## config.mk

```make
export PLATFORM = ihp-sg13g2
export DESIGN_NAME = spi_gdu_sequencer
export DESIGN_NICKNAME = d
export VERILOG_FILES = /design/src/rtl/spi_gdu_sequencer.sv
export SDC_FILE = /design/constraint.sdc
export NUM_CORES = 1
export LEC_CHECK = 0
export ABC_AREA = 0
export BUFFER_PORTS_ARGS = -buffer_cell sg13g2_buf_2
export CAP_MARGIN = 10
export CORE_MARGIN = 20
export CORE_UTILIZATION = 60
export CTS_BUF_LIST = sg13g2_buf_4 sg13g2_buf_8 sg13g2_buf_16
export CTS_CLUSTER_DIAMETER = 80
export DETAILED_ROUTE_END_ITERATION = 6
export PLACE_DENSITY_LB_ADDON = 0.08
export SLEW_MARGIN = 20
export SYNTH_ARGS = -nofsm -noshare
export SYNTH_HDL_FRONTEND = slang
export SYNTH_SLANG_ARGS = --single-unit
```

## constraint.sdc

```tcl
create_clock -name clk_24m -period 2.2 [get_ports clk_24m]
set_clock_uncertainty 0.2 [all_clocks]
set_input_delay 0.22 -clock clk_24m [delete_from_list [all_inputs] [get_ports clk_24m]]
set_output_delay 0.22 -clock clk_24m [all_outputs]
set_load 0.005 [all_outputs]
```

## src/rtl/spi_gdu_sequencer.sv

```systemverilog
// spi_gdu_sequencer: parses framed SPI byte commands into a FIFO and issues them to the GDU as DRA/KZS/KZC strobes.
module spi_gdu_sequencer #(
  parameter int FIFO_DEPTH  = 4,
  parameter int GAP_CYC     = 8,
  parameter int TIMEOUT_CYC = 24000
) (
  input  logic        clk_24m,
  input  logic        rst,
  input  logic        i_valid,
  input  logic [7:0]  i_result,
  input  logic [1:0]  i_dev_ZT,
  input  logic        i_dev_ZDQQ,
  output logic [15:0] o_dev_SR,
  output logic        o_DRA,
  output logic        o_KZS,
  output logic        o_KZC,
  output logic        o_busy,
  output logic        o_err_ovf,
  output logic        o_err_frame
);
  localparam int AW = $clog2(FIFO_DEPTH);
  localparam int TW = $clog2(TIMEOUT_CYC + 1);
  localparam int GW = $clog2(GAP_CYC + 1);
  localparam logic [1:0] T_WR = 2'd0, T_START = 2'd1, T_CLEAR = 2'd2;
  typedef enum logic [2:0] {P_HUNT, P_OPC, P_CNT, P_DHI, P_DLO} pstate_t;
  typedef enum logic [1:0] {I_IDLE, I_EXEC, I_GAP, I_WAIT} istate_t;
  pstate_t r_ps, w_ps_nx;
  istate_t r_is, w_is_nx;
  logic [TW-1:0] r_to;
  logic [7:0]    r_rem, r_hi;
  logic [17:0]   r_mem [FIFO_DEPTH];
  logic [AW-1:0] r_wp, r_rp;
  logic [AW:0]   r_cnt;
  logic [GW-1:0] r_gap;
  logic [1:0]    r_cur_t;
  logic [15:0]   r_sr;
  logic          r_err_ovf, r_err_frame;
  logic          w_push, w_frame_err, w_clr_err, w_timeout, w_full, w_empty, w_wr, w_pop, w_gap_done, w_exec;
  logic [17:0]   w_push_d, w_head;
  assign w_timeout  = r_ps != P_HUNT && !i_valid && r_to == TW'(TIMEOUT_CYC);
  assign w_full     = r_cnt == (AW+1)'(FIFO_DEPTH);
  assign w_empty    = r_cnt == '0;
  assign w_head     = r_mem[r_rp];
  assign w_gap_done = r_gap == GW'(GAP_CYC - 1);
  // The last GAP cycle doubles as IDLE so back-to-back strobes land GAP_CYC+1 cycles apart.
  assign w_pop = !w_empty && i_dev_ZT == 2'b00 &&
                 (r_is == I_IDLE || (r_is == I_GAP && w_gap_done && r_cur_t != T_START));
  assign w_wr  = w_push && (!w_full || w_pop);
  always_comb begin
    w_ps_nx     = r_ps;
    w_push      = 1'b0;
    w_push_d    = '0;
    w_frame_err = 1'b0;
    w_clr_err   = 1'b0;
    if (i_valid) begin
      case (r_ps)
        P_HUNT: w_ps_nx = i_result == 8'hA5 ? P_OPC : P_HUNT;
        P_OPC: begin
          w_ps_nx     = i_result == 8'h01 ? P_CNT : P_HUNT;
          w_push      = i_result == 8'h02 || i_result == 8'h03;
          w_push_d    = {i_result == 8'h02 ? T_START : T_CLEAR, 16'h0};
          w_clr_err   = i_result == 8'h04;
          w_frame_err = i_result == 8'h00 || i_result > 8'h04;
        end
        P_CNT: w_ps_nx = i_result == 8'h00 ? P_HUNT : P_DHI;
        P_DHI: w_ps_nx = P_DLO;
        default: begin
          w_ps_nx  = r_rem == 8'd1 ? P_HUNT : P_DHI;
          w_push   = 1'b1;
          w_push_d = {T_WR, r_hi, i_result};
        end
      endcase
    end else if (w_timeout) begin
      w_ps_nx     = P_HUNT;
      w_frame_err = 1'b1;
    end
  end
  always_comb begin
    w_is_nx = r_is == I_EXEC ? I_GAP :
              w_pop ? I_EXEC :
              r_is == I_WAIT ? (i_dev_ZDQQ ? I_IDLE : I_WAIT) :
              r_is == I_GAP ? (!w_gap_done ? I_GAP : r_cur_t == T_START ? I_WAIT : I_IDLE) :
              I_IDLE;
  end
  always_ff @(posedge clk_24m) if (w_wr) r_mem[r_wp] <= w_push_d;
  always_ff @(posedge clk_24m) begin
    if (rst) begin
      r_ps        <= P_HUNT;
      r_is        <= I_IDLE;
      r_to        <= '0;
      r_rem       <= '0;
      r_hi        <= '0;
      r_wp        <= '0;
      r_rp        <= '0;
      r_cnt       <= '0;
      r_gap       <= '0;
      r_cur_t     <= T_WR;
      r_sr        <= '0;
      r_err_ovf   <= 1'b0;
      r_err_frame <= 1'b0;
    end else begin
      r_ps        <= w_ps_nx;
      r_is        <= w_is_nx;
      r_to        <= (r_ps == P_HUNT || i_valid) ? '0 : r_to + 1'b1;
      r_rem       <= (i_valid && r_ps == P_CNT) ? i_result : (i_valid && r_ps == P_DLO) ? r_rem - 1'b1 : r_rem;
      r_hi        <= (i_valid && r_ps == P_DHI) ? i_result : r_hi;
      r_wp        <= w_wr ? r_wp + 1'b1 : r_wp;
      r_rp        <= w_pop ? r_rp + 1'b1 : r_rp;
      r_cnt       <= r_cnt + (AW+1)'(w_wr) - (AW+1)'(w_pop);
      r_gap       <= r_is == I_GAP ? r_gap + 1'b1 : '0;
      r_cur_t     <= w_pop ? w_head[17:16] : r_cur_t;
      r_sr        <= (w_pop && w_head[17:16] == T_WR) ? w_head[15:0] : r_sr;
      r_err_ovf   <= (w_push && w_full && !w_pop) ? 1'b1 : w_clr_err ? 1'b0 : r_err_ovf;
      r_err_frame <= w_frame_err ? 1'b1 : w_clr_err ? 1'b0 : r_err_frame;
    end
  end
  assign w_exec      = r_is == I_EXEC && !rst;
  assign o_DRA       = w_exec && r_cur_t == T_WR;
  assign o_KZS       = w_exec && r_cur_t == T_START;
  assign o_KZC       = w_exec && r_cur_t == T_CLEAR;
  assign o_dev_SR    = r_sr;
  assign o_busy      = !w_empty || r_is != I_IDLE;
  assign o_err_ovf   = r_err_ovf;
  assign o_err_frame = r_err_frame;
endmodule

```

==> results of run 1 <==
==> registers in the layout, indices dropped and copies added (netlist names), named ones only <==
signal and flops:
r_gap 4, r_is 2, r_cnt 3, r_rem 8, r_rp 2, r_wp 2, r_mem 72, r_hi 8
r_cur_t 2, o_err_ovf 1, o_err_frame 1, r_ps 3, o_dev_SR 16, r_to 15
==> worst max-delay path: stages <==
cell and delay (ps):
sg13g2_dlygate4sd3_1 360, sg13g2_buf_2 110, sg13g2_nor3_1 150, sg13g2_nand3_1 170
sg13g2_o21ai_1 190, sg13g2_o21ai_1 240, sg13g2_nand3b_1 240, sg13g2_buf_1 260
sg13g2_mux2_1 190
==> worst min path at each step <==
| stage | startpoint | end | slack [ps] | cells after the start |
|---|---|---|---|---|
| after CTS | i_dev_ZT[1] | r_cnt[1]$_SDFF_PP0_ | 90 | 7 |
| after global placement | r_hi[6]$_SDFFE_PP0P_ | r_hi[6]$_SDFFE_PP0P_ | 80 | 2 |
| after floorplan | r_gap[0]$_SDFF_PP0_ | r_gap[0]$_SDFF_PP0_ | 70 | 1 |
| final | o_dev_SR[7]$_SDFFE_PP0P_ | o_dev_SR[7]$_SDFFE_PP0P_ | 90 | 2 |
| after global routing | o_dev_SR[7]$_SDFFE_PP0P_ | o_dev_SR[7]$_SDFFE_PP0P_ | 110 | 2 |
| after detailed placement | o_dev_SR[11]$_SDFFE_PP0P_ | o_dev_SR[11]$_SDFFE_PP0P_ | 90 | 2 |
==> Yosys cell counts, drive strengths merged <==
cell    count  area (sq um)
nand3      14           127
tiehi       1          7.26
nor2       42           305
inv        13          70.8
mux4       18           686
and2       19           172
and3        2          25.4
nand2      50           363
dfrbpq    141          6910
nor4       11           120
xor2       11           160
nand3b      3          38.1
or2         6          54.4
a221oi      2          29.0
and4        1          14.5
nor2b       7          63.5
xnor2      11           160
a22oi       3          32.5
nand2b     22           205
buf        40           457
o21ai      15           136
a21o        2          25.4
nor3       14           156
or3         8           102
mux2       75          1360
nand4       3          32.7
a21oi      44           399
==> layer usage <==
metal,global-route usage (%),vias up,wire length [um]
Metal1,-,2485,-
Metal2,21.6,2067,11000
Metal3,12.1,58,8330
Metal4,0.216,0,417
Metal5,0,-,0
==> cells by family (layout without fill, tap and decap cells) <==
family | count (synthesis) | in the layout | synth area share, %
multiplexers | 93 | 93 | 16.8
other | 1 | 141 | 0.0594
flip-flops | 141 | 141 | 56.6
AND/OR/NAND/NOR | 202 | 202 | 14.6
XOR/XNOR | 22 | 22 | 2.62
AO/OA/AOI/OAI | 66 | 66 | 5.10
buffers and inverters | 53 | 163 | 4.32
==> per-stage QoR <==
stage	hold slack, ps	power, mW	setup slack [ps]	util (%)
2_1_floorplan	68.9	3.58	533	-
3_3_place_gp	84.3	3.60	247	67.4
3_5_place_dp	89.6	3.60	184	67.4
4_1_cts	94.2	6.70	168	76.3
5_1_grt	112	6.84	49.1	76.3
6_report	94.7	6.68	118	76.3
==> final cells by class <==
cell class	count	area share, %
flip-flops and latches	141	45.6
multi-input cells	383	31.4
clock buffers	49	9.92
tie cells	141	6.75
repair buffers	88	5.37
clock inverters	13	0.467
inverters	13	0.467
==> power by group <==
| group | internal (mW) | switching, mW |
|---|---|---|
| combinational | 0.0328 | 0.0687 |
| clock | 2.17 | 0.916 |
| sequential | 3.48 | 0.00491 |
==> out/qor.txt, run 1 <==
======================================================================================
Number of cells traversed by the worst register-to-register path ........            7
Outcome ................................................................. finished with violations
Start point of the critical path ........................................  i_result[7]
Core outline area ....................................................... 0.0199 sq mm
Worst supply voltage drop on vdd ........................................      5.28 mV
Unrepaired setup endpoints after global routing .........................        false
CTS root buf ............................................................ sg13g2_buf_8
Overall die area ........................................................ 0.0334 sq mm
Clock network latency to the later pin of the worst-skew pair ...........       370 ps
Well tap count ..........................................................            0
Number of fill cells in the layout ......................................          794
Clock buffer count from CTS .............................................           49
Max Clock Freq ..........................................................      480 MHz
Total global routing overflow ...........................................            0
IO Count ................................................................           36
Via count ...............................................................        4,610
Syn Area/Cell ...........................................................   21.1 sq um
Final Critical Period ...................................................      2080 ps
Maximum buffer depth of the clock tree ..................................            3
Area growth syn-to-layout ...............................................        24.1%
Type of element capturing the critical path .............................     register
Number of synthesized register bits .....................................          141
Register area share after synthesis .....................................        56.6%
Half-perimeter wire length after placement ..............................    14,300 um
Final cycle utilization of the critical path ............................        94.6%
CTS clock-pin slew for the worst setup and hold paths ...................        30 ps
CTS tree ................................................................         done
Initial Utilization .....................................................        61.4%
Layout Nets .............................................................          831
Final instance area ..................................................... 0.0152 sq mm
Antenna violations before repair ........................................            0
Timing endpoint of the critical path .................................... r_mem[1][5]$_DFFE_PP_
Number of setup buffers added after CTS .................................            0
Critical path fanouts, max ..............................................            8
Number of I/O port buffers ..............................................           35
# Max-Cap Violations ....................................................            0
Drt drc .................................................................            0
Register area ........................................................... 0.00691 sq mm
Routed length per instance ..............................................      23.9 um
Worst min-delay path category ...........................................   reg -> reg
Distinct cell type count of the synthesized netlist .....................           33
Post-detailed-route count of antenna-violating nets .....................            0
Slew at the pin with the worst max-slew slack ...........................       442 ps
Data arrival time of the critical path ..................................      2130 ps
Internal reg-to-reg setup slack .........................................       230 ps
Y dimension of the die ..................................................       183 um
Power per Cell Area .....................................................  440 mW/mm^2
Die extent in x .........................................................       183 um
Fraction of final layout cells sized beyond drive strength 1 ............        11.0%
Total number of yosys warnings ..........................................            1
Weighted congestion reported at the end of routability-driven placement .        0.502
Violated checks ......................................................... max-fanout violations
Final max-slew violation count ..........................................            0
Post-route non-filler standard cell count ...............................          828
Relative slew slack .....................................................        82.4%
Count of standard-cell rows .............................................           37
Commonest cells after routing, fill and taps aside ...................... sg13g2_dfrbpq_1, sg13g2_tiehi, sg13g2_mux2_1
Vias/cell ...............................................................         5.57
Post-Synthesis Cells ....................................................          578
Endpoint of the lowest-slack register-to-register path .................. r_mem[1][5]$_DFFE_PP_
Number of global-route vias before repair ...............................        4,810
Pin count of the biggest net entering global routing ....................           17
Multi-input gate area ................................................... 0.00477 sq mm
Req. time, crit path ....................................................      2250 ps
Cells resized by post-CTS repair ........................................            0
Type of the setup path with the least slack .............................    in -> reg
Final Hold Fails ........................................................            0
Setup total negative slack ..............................................         0 ps
CTS H-tree depth ........................................................            5
Wire length reported by the detailed router .............................    19,800 um
Post-placement cell count ...............................................          754
Mapped Area ............................................................. 0.0122 sq mm
R2R Path Start .......................................................... r_ps[2]$_SDFFE_PP0P_
Number of antenna diodes ................................................            0
Drt first-iter violations ...............................................          204
1st-pass router iterations ..............................................            4
Overall fraction of global-route tracks in use ..........................        8.20%
Hold buffer count at cts ................................................           12
Setup crit start kind ...................................................    input pin
Leakage power total .....................................................       400 nW
Wire length of the first global-routing pass ............................    31,700 um
CTS sink count ..........................................................          141
Final setup violating endpoints .........................................            0
Max-fanout violation count ..............................................            1
Post-placement cell area ................................................ 0.0134 sq mm
======================================================================================
Power figures use the tool's default switching activity.
==> run 2, diff against run 1 <==
--- a/config.mk
+++ b/config.mk
@@ -9,7 +9,7 @@
 export BUFFER_PORTS_ARGS = -buffer_cell sg13g2_buf_2
 export CAP_MARGIN = 10
 export CORE_MARGIN = 20
-export CORE_UTILIZATION = 60
+export CORE_UTILIZATION = 65
 export CTS_BUF_LIST = sg13g2_buf_4 sg13g2_buf_8 sg13g2_buf_16
 export CTS_CLUSTER_DIAMETER = 80
 export DETAILED_ROUTE_END_ITERATION = 6
==> constraint.sdc (replaced) <==
create_clock -name clk_24m -period 2.65 [get_ports clk_24m]
set_clock_uncertainty 0.2 [all_clocks]
set_input_delay 0.265 -clock clk_24m [delete_from_list [all_inputs] [get_ports clk_24m]]
set_output_delay 0.265 -clock clk_24m [all_outputs]
set_load 0.005 [all_outputs]
==> run 2 against run 1 <==
Net effect: the run still ends with max-fanout violations unresolved; critical path depth decreased by 1; total power fell by 24%; global-route usage increased by 0.49 points; first-iteration DRC count is 27% higher; worst setup slack better by 130 ps; routed wire length fell by 0.66%; via count increased by 0.78%.
==> out/qor.txt, run 2 (same netlist as run 1, synthesis figures left out) <==
======================================================================================
Outcome ................................................................. finished with violations
Violated checks ......................................................... max-fanout violations
Hold buffer count at cts ................................................           14   +2
Number of I/O port buffers ..............................................           35   unchanged
Relative slew slack .....................................................        80.4%   -1.9 points
Area growth syn-to-layout ...............................................        21.6%
Max-fanout violation count ..............................................            1   unchanged
Via count ...............................................................        4,646   +0.78%
Data arrival time of the critical path ..................................      2640 ps   +510 ps
Well tap count ..........................................................            0   unchanged
Worst supply voltage drop on vdd ........................................      3.19 mV   -40%
Die extent in x .........................................................       177 um   -3.1%
# Max-Cap Violations ....................................................            0   unchanged
Setup slack after layout ................................................       245 ps   +127 ps
Drt first-iter violations ...............................................          259   +27%
Power per Cell Area .....................................................  340 mW/mm^2   -23%
Half-perimeter wire length after placement ..............................    14,300 um   -0.18%
Cells resized by post-CTS repair ........................................            0   unchanged
CTS tree ................................................................         done
Initial Utilization .....................................................        67.5%   +6.0 points
Wire length reported by the detailed router .............................    19,600 um   -0.66%
Setup crit start kind ...................................................     register
Clock network latency to the later pin of the worst-skew pair ...........       550 ps   +180 ps
Weighted congestion reported at the end of routability-driven placement .        0.494   -1.7%
Y dimension of the die ..................................................       177 um   -3.1%
Overall die area ........................................................ 0.0313 sq mm   -6.0%
Number of flip-flops under the largest register name ....................           72   unchanged
Setup total negative slack ..............................................         0 ps   unchanged
Count of standard-cell rows .............................................           35   -5.4%
Req. time, crit path ....................................................      2880 ps   +630 ps
Routed length per instance ..............................................      23.9 um   +0.18%
Post-place setup slack ..................................................       371 ps   +187 ps
Type of element capturing the critical path .............................     register
CTS sink count ..........................................................          141   unchanged
Core outline area ....................................................... 0.0181 sq mm   -8.9%
Drt drc .................................................................            0   unchanged
Post-detailed-route count of antenna-violating nets .....................            0   unchanged
Antenna violations before repair ........................................            0   unchanged
Clock buffer count from CTS .............................................           49   unchanged
Final max-slew violation count ..........................................            0   unchanged
Number of global-route vias before repair ...............................        4,925   +2.4%
Max Clock Freq ..........................................................      416 MHz
Top reg by flops ........................................................        r_mem
IO Count ................................................................           36   unchanged
CTS clock-pin slew for the worst setup and hold paths ...................        40 ps   about the same
Unrepaired setup endpoints after global routing .........................        false
Worst min-delay path category ...........................................    in -> reg
Fraction of final layout cells sized beyond drive strength 1 ............        11.1%   +0.094 points
Commonest cells after routing, fill and taps aside ...................... sg13g2_dfrbpq_1, sg13g2_tiehi, sg13g2_mux2_1
Maximum buffer depth of the clock tree ..................................            3   unchanged
Slew at the pin with the worst max-slew slack ...........................       490 ps   +47.9 ps
Final cycle utilization of the critical path ............................        90.8%
Type of the setup path with the least slack .............................   reg -> reg
Vias/cell ...............................................................         5.66   +1.6%
Final Hold Fails ........................................................            0   unchanged
Critical path fanouts, max ..............................................            8   unchanged
Number of antenna diodes ................................................            0   unchanged
1st-pass router iterations ..............................................            4   unchanged
Leakage power total .....................................................       315 nW   -21%
Final setup violating endpoints .........................................            0   unchanged
Post-route total power ..................................................      5.04 mW   -24%
Wire length of the first global-routing pass ............................    31,600 um   -0.25%
Final Critical Period ...................................................      2400 ps
Total global routing overflow ...........................................            0   unchanged
Layout Nets .............................................................          824   -0.84%
Pin count of the biggest net entering global routing ....................           17   unchanged
CTS H-tree depth ........................................................            5   unchanged
CTS root buf ............................................................ sg13g2_buf_4
Overall fraction of global-route tracks in use ..........................        8.69%   +0.49 points
Number of setup buffers added after CTS .................................            0   unchanged
======================================================================================
## run 2: cell types whose count changed in the layout (fill, tap and decap cells not counted), sizes merged
cell / change
buf: -9
dlygate4sd3: +2
## run 2: per-stage QoR
step / hold WS (ps) / std cells / util, % / instance area (sq um)
6_report: 56.6 / 821 / 82.0 / 14800
5_1_grt: 45.0 / 821 / 82.0 / 14800
4_1_cts: 40.5 / 821 / 82.0 / 14800
3_5_place_dp: 89.4 / 745 / 73.7 / 13300
3_3_place_gp: 85.2 / 745 / 73.7 / 13300
2_1_floorplan: 68.9 / 718 / - / 13200
## run 2: cell type report
| class | count | area [sq um] |
|---|---|---|
| clock buffer | 49 | 1200 |
| clock inverter | 13 | 70.8 |
| fill | 599 | 3250 |
| inverter | 13 | 70.8 |
| multi-input combinational | 383 | 4770 |
| sequential | 141 | 6910 |
| tie | 141 | 1020 |
| timing repair buffer | 81 | 802 |
## run 2: worst max-delay path, stage by stage, from the launching register on
cell and delay (ps):
sg13g2_dfrbpq_1 200, sg13g2_or3_1 160, sg13g2_dlygate4sd3_1 380, sg13g2_a21oi_1 130
sg13g2_and2_1 160, sg13g2_o21ai_1 210, sg13g2_nand3b_1 370, sg13g2_buf_1 290
sg13g2_mux2_1 190
## run 2: per-layer routing
metal	wire, um	share of wire (%)	GRT usage, %
Metal4	599	3.1	0.0583
Metal2	10700	54	22.8
Metal3	8380	43	13.1
Metal5	0	0	0
## run 2: path summary, 6_finish.rpt
path	startpoint	end	slack (ps)	cells past startpoint
worst min-delay path	rst	r_cur_t[1]$_SDFFE_PP0P_	60	3
worst max register to register	r_is[0]$_SDFF_PP0_	r_mem[1][4]$_DFFE_PP_	250	8
worst min register to register	o_dev_SR[14]$_SDFFE_PP0P_	o_dev_SR[14]$_SDFFE_PP0P_	100	2
worst max-delay path	r_is[0]$_SDFF_PP0_	r_mem[1][4]$_DFFE_PP_	250	8
## run 2: where the power goes
| part | total, mW | internal [mW] | switching (mW) |
|---|---|---|---|
| Clock | 2.07 | 1.38 | 0.692 |
| Sequential | 2.89 | 2.88 | 0.00414 |
| Combinational | 0.0873 | 0.0287 | 0.0585 |
| Total | 5.04 | 4.29 | 0.755 |
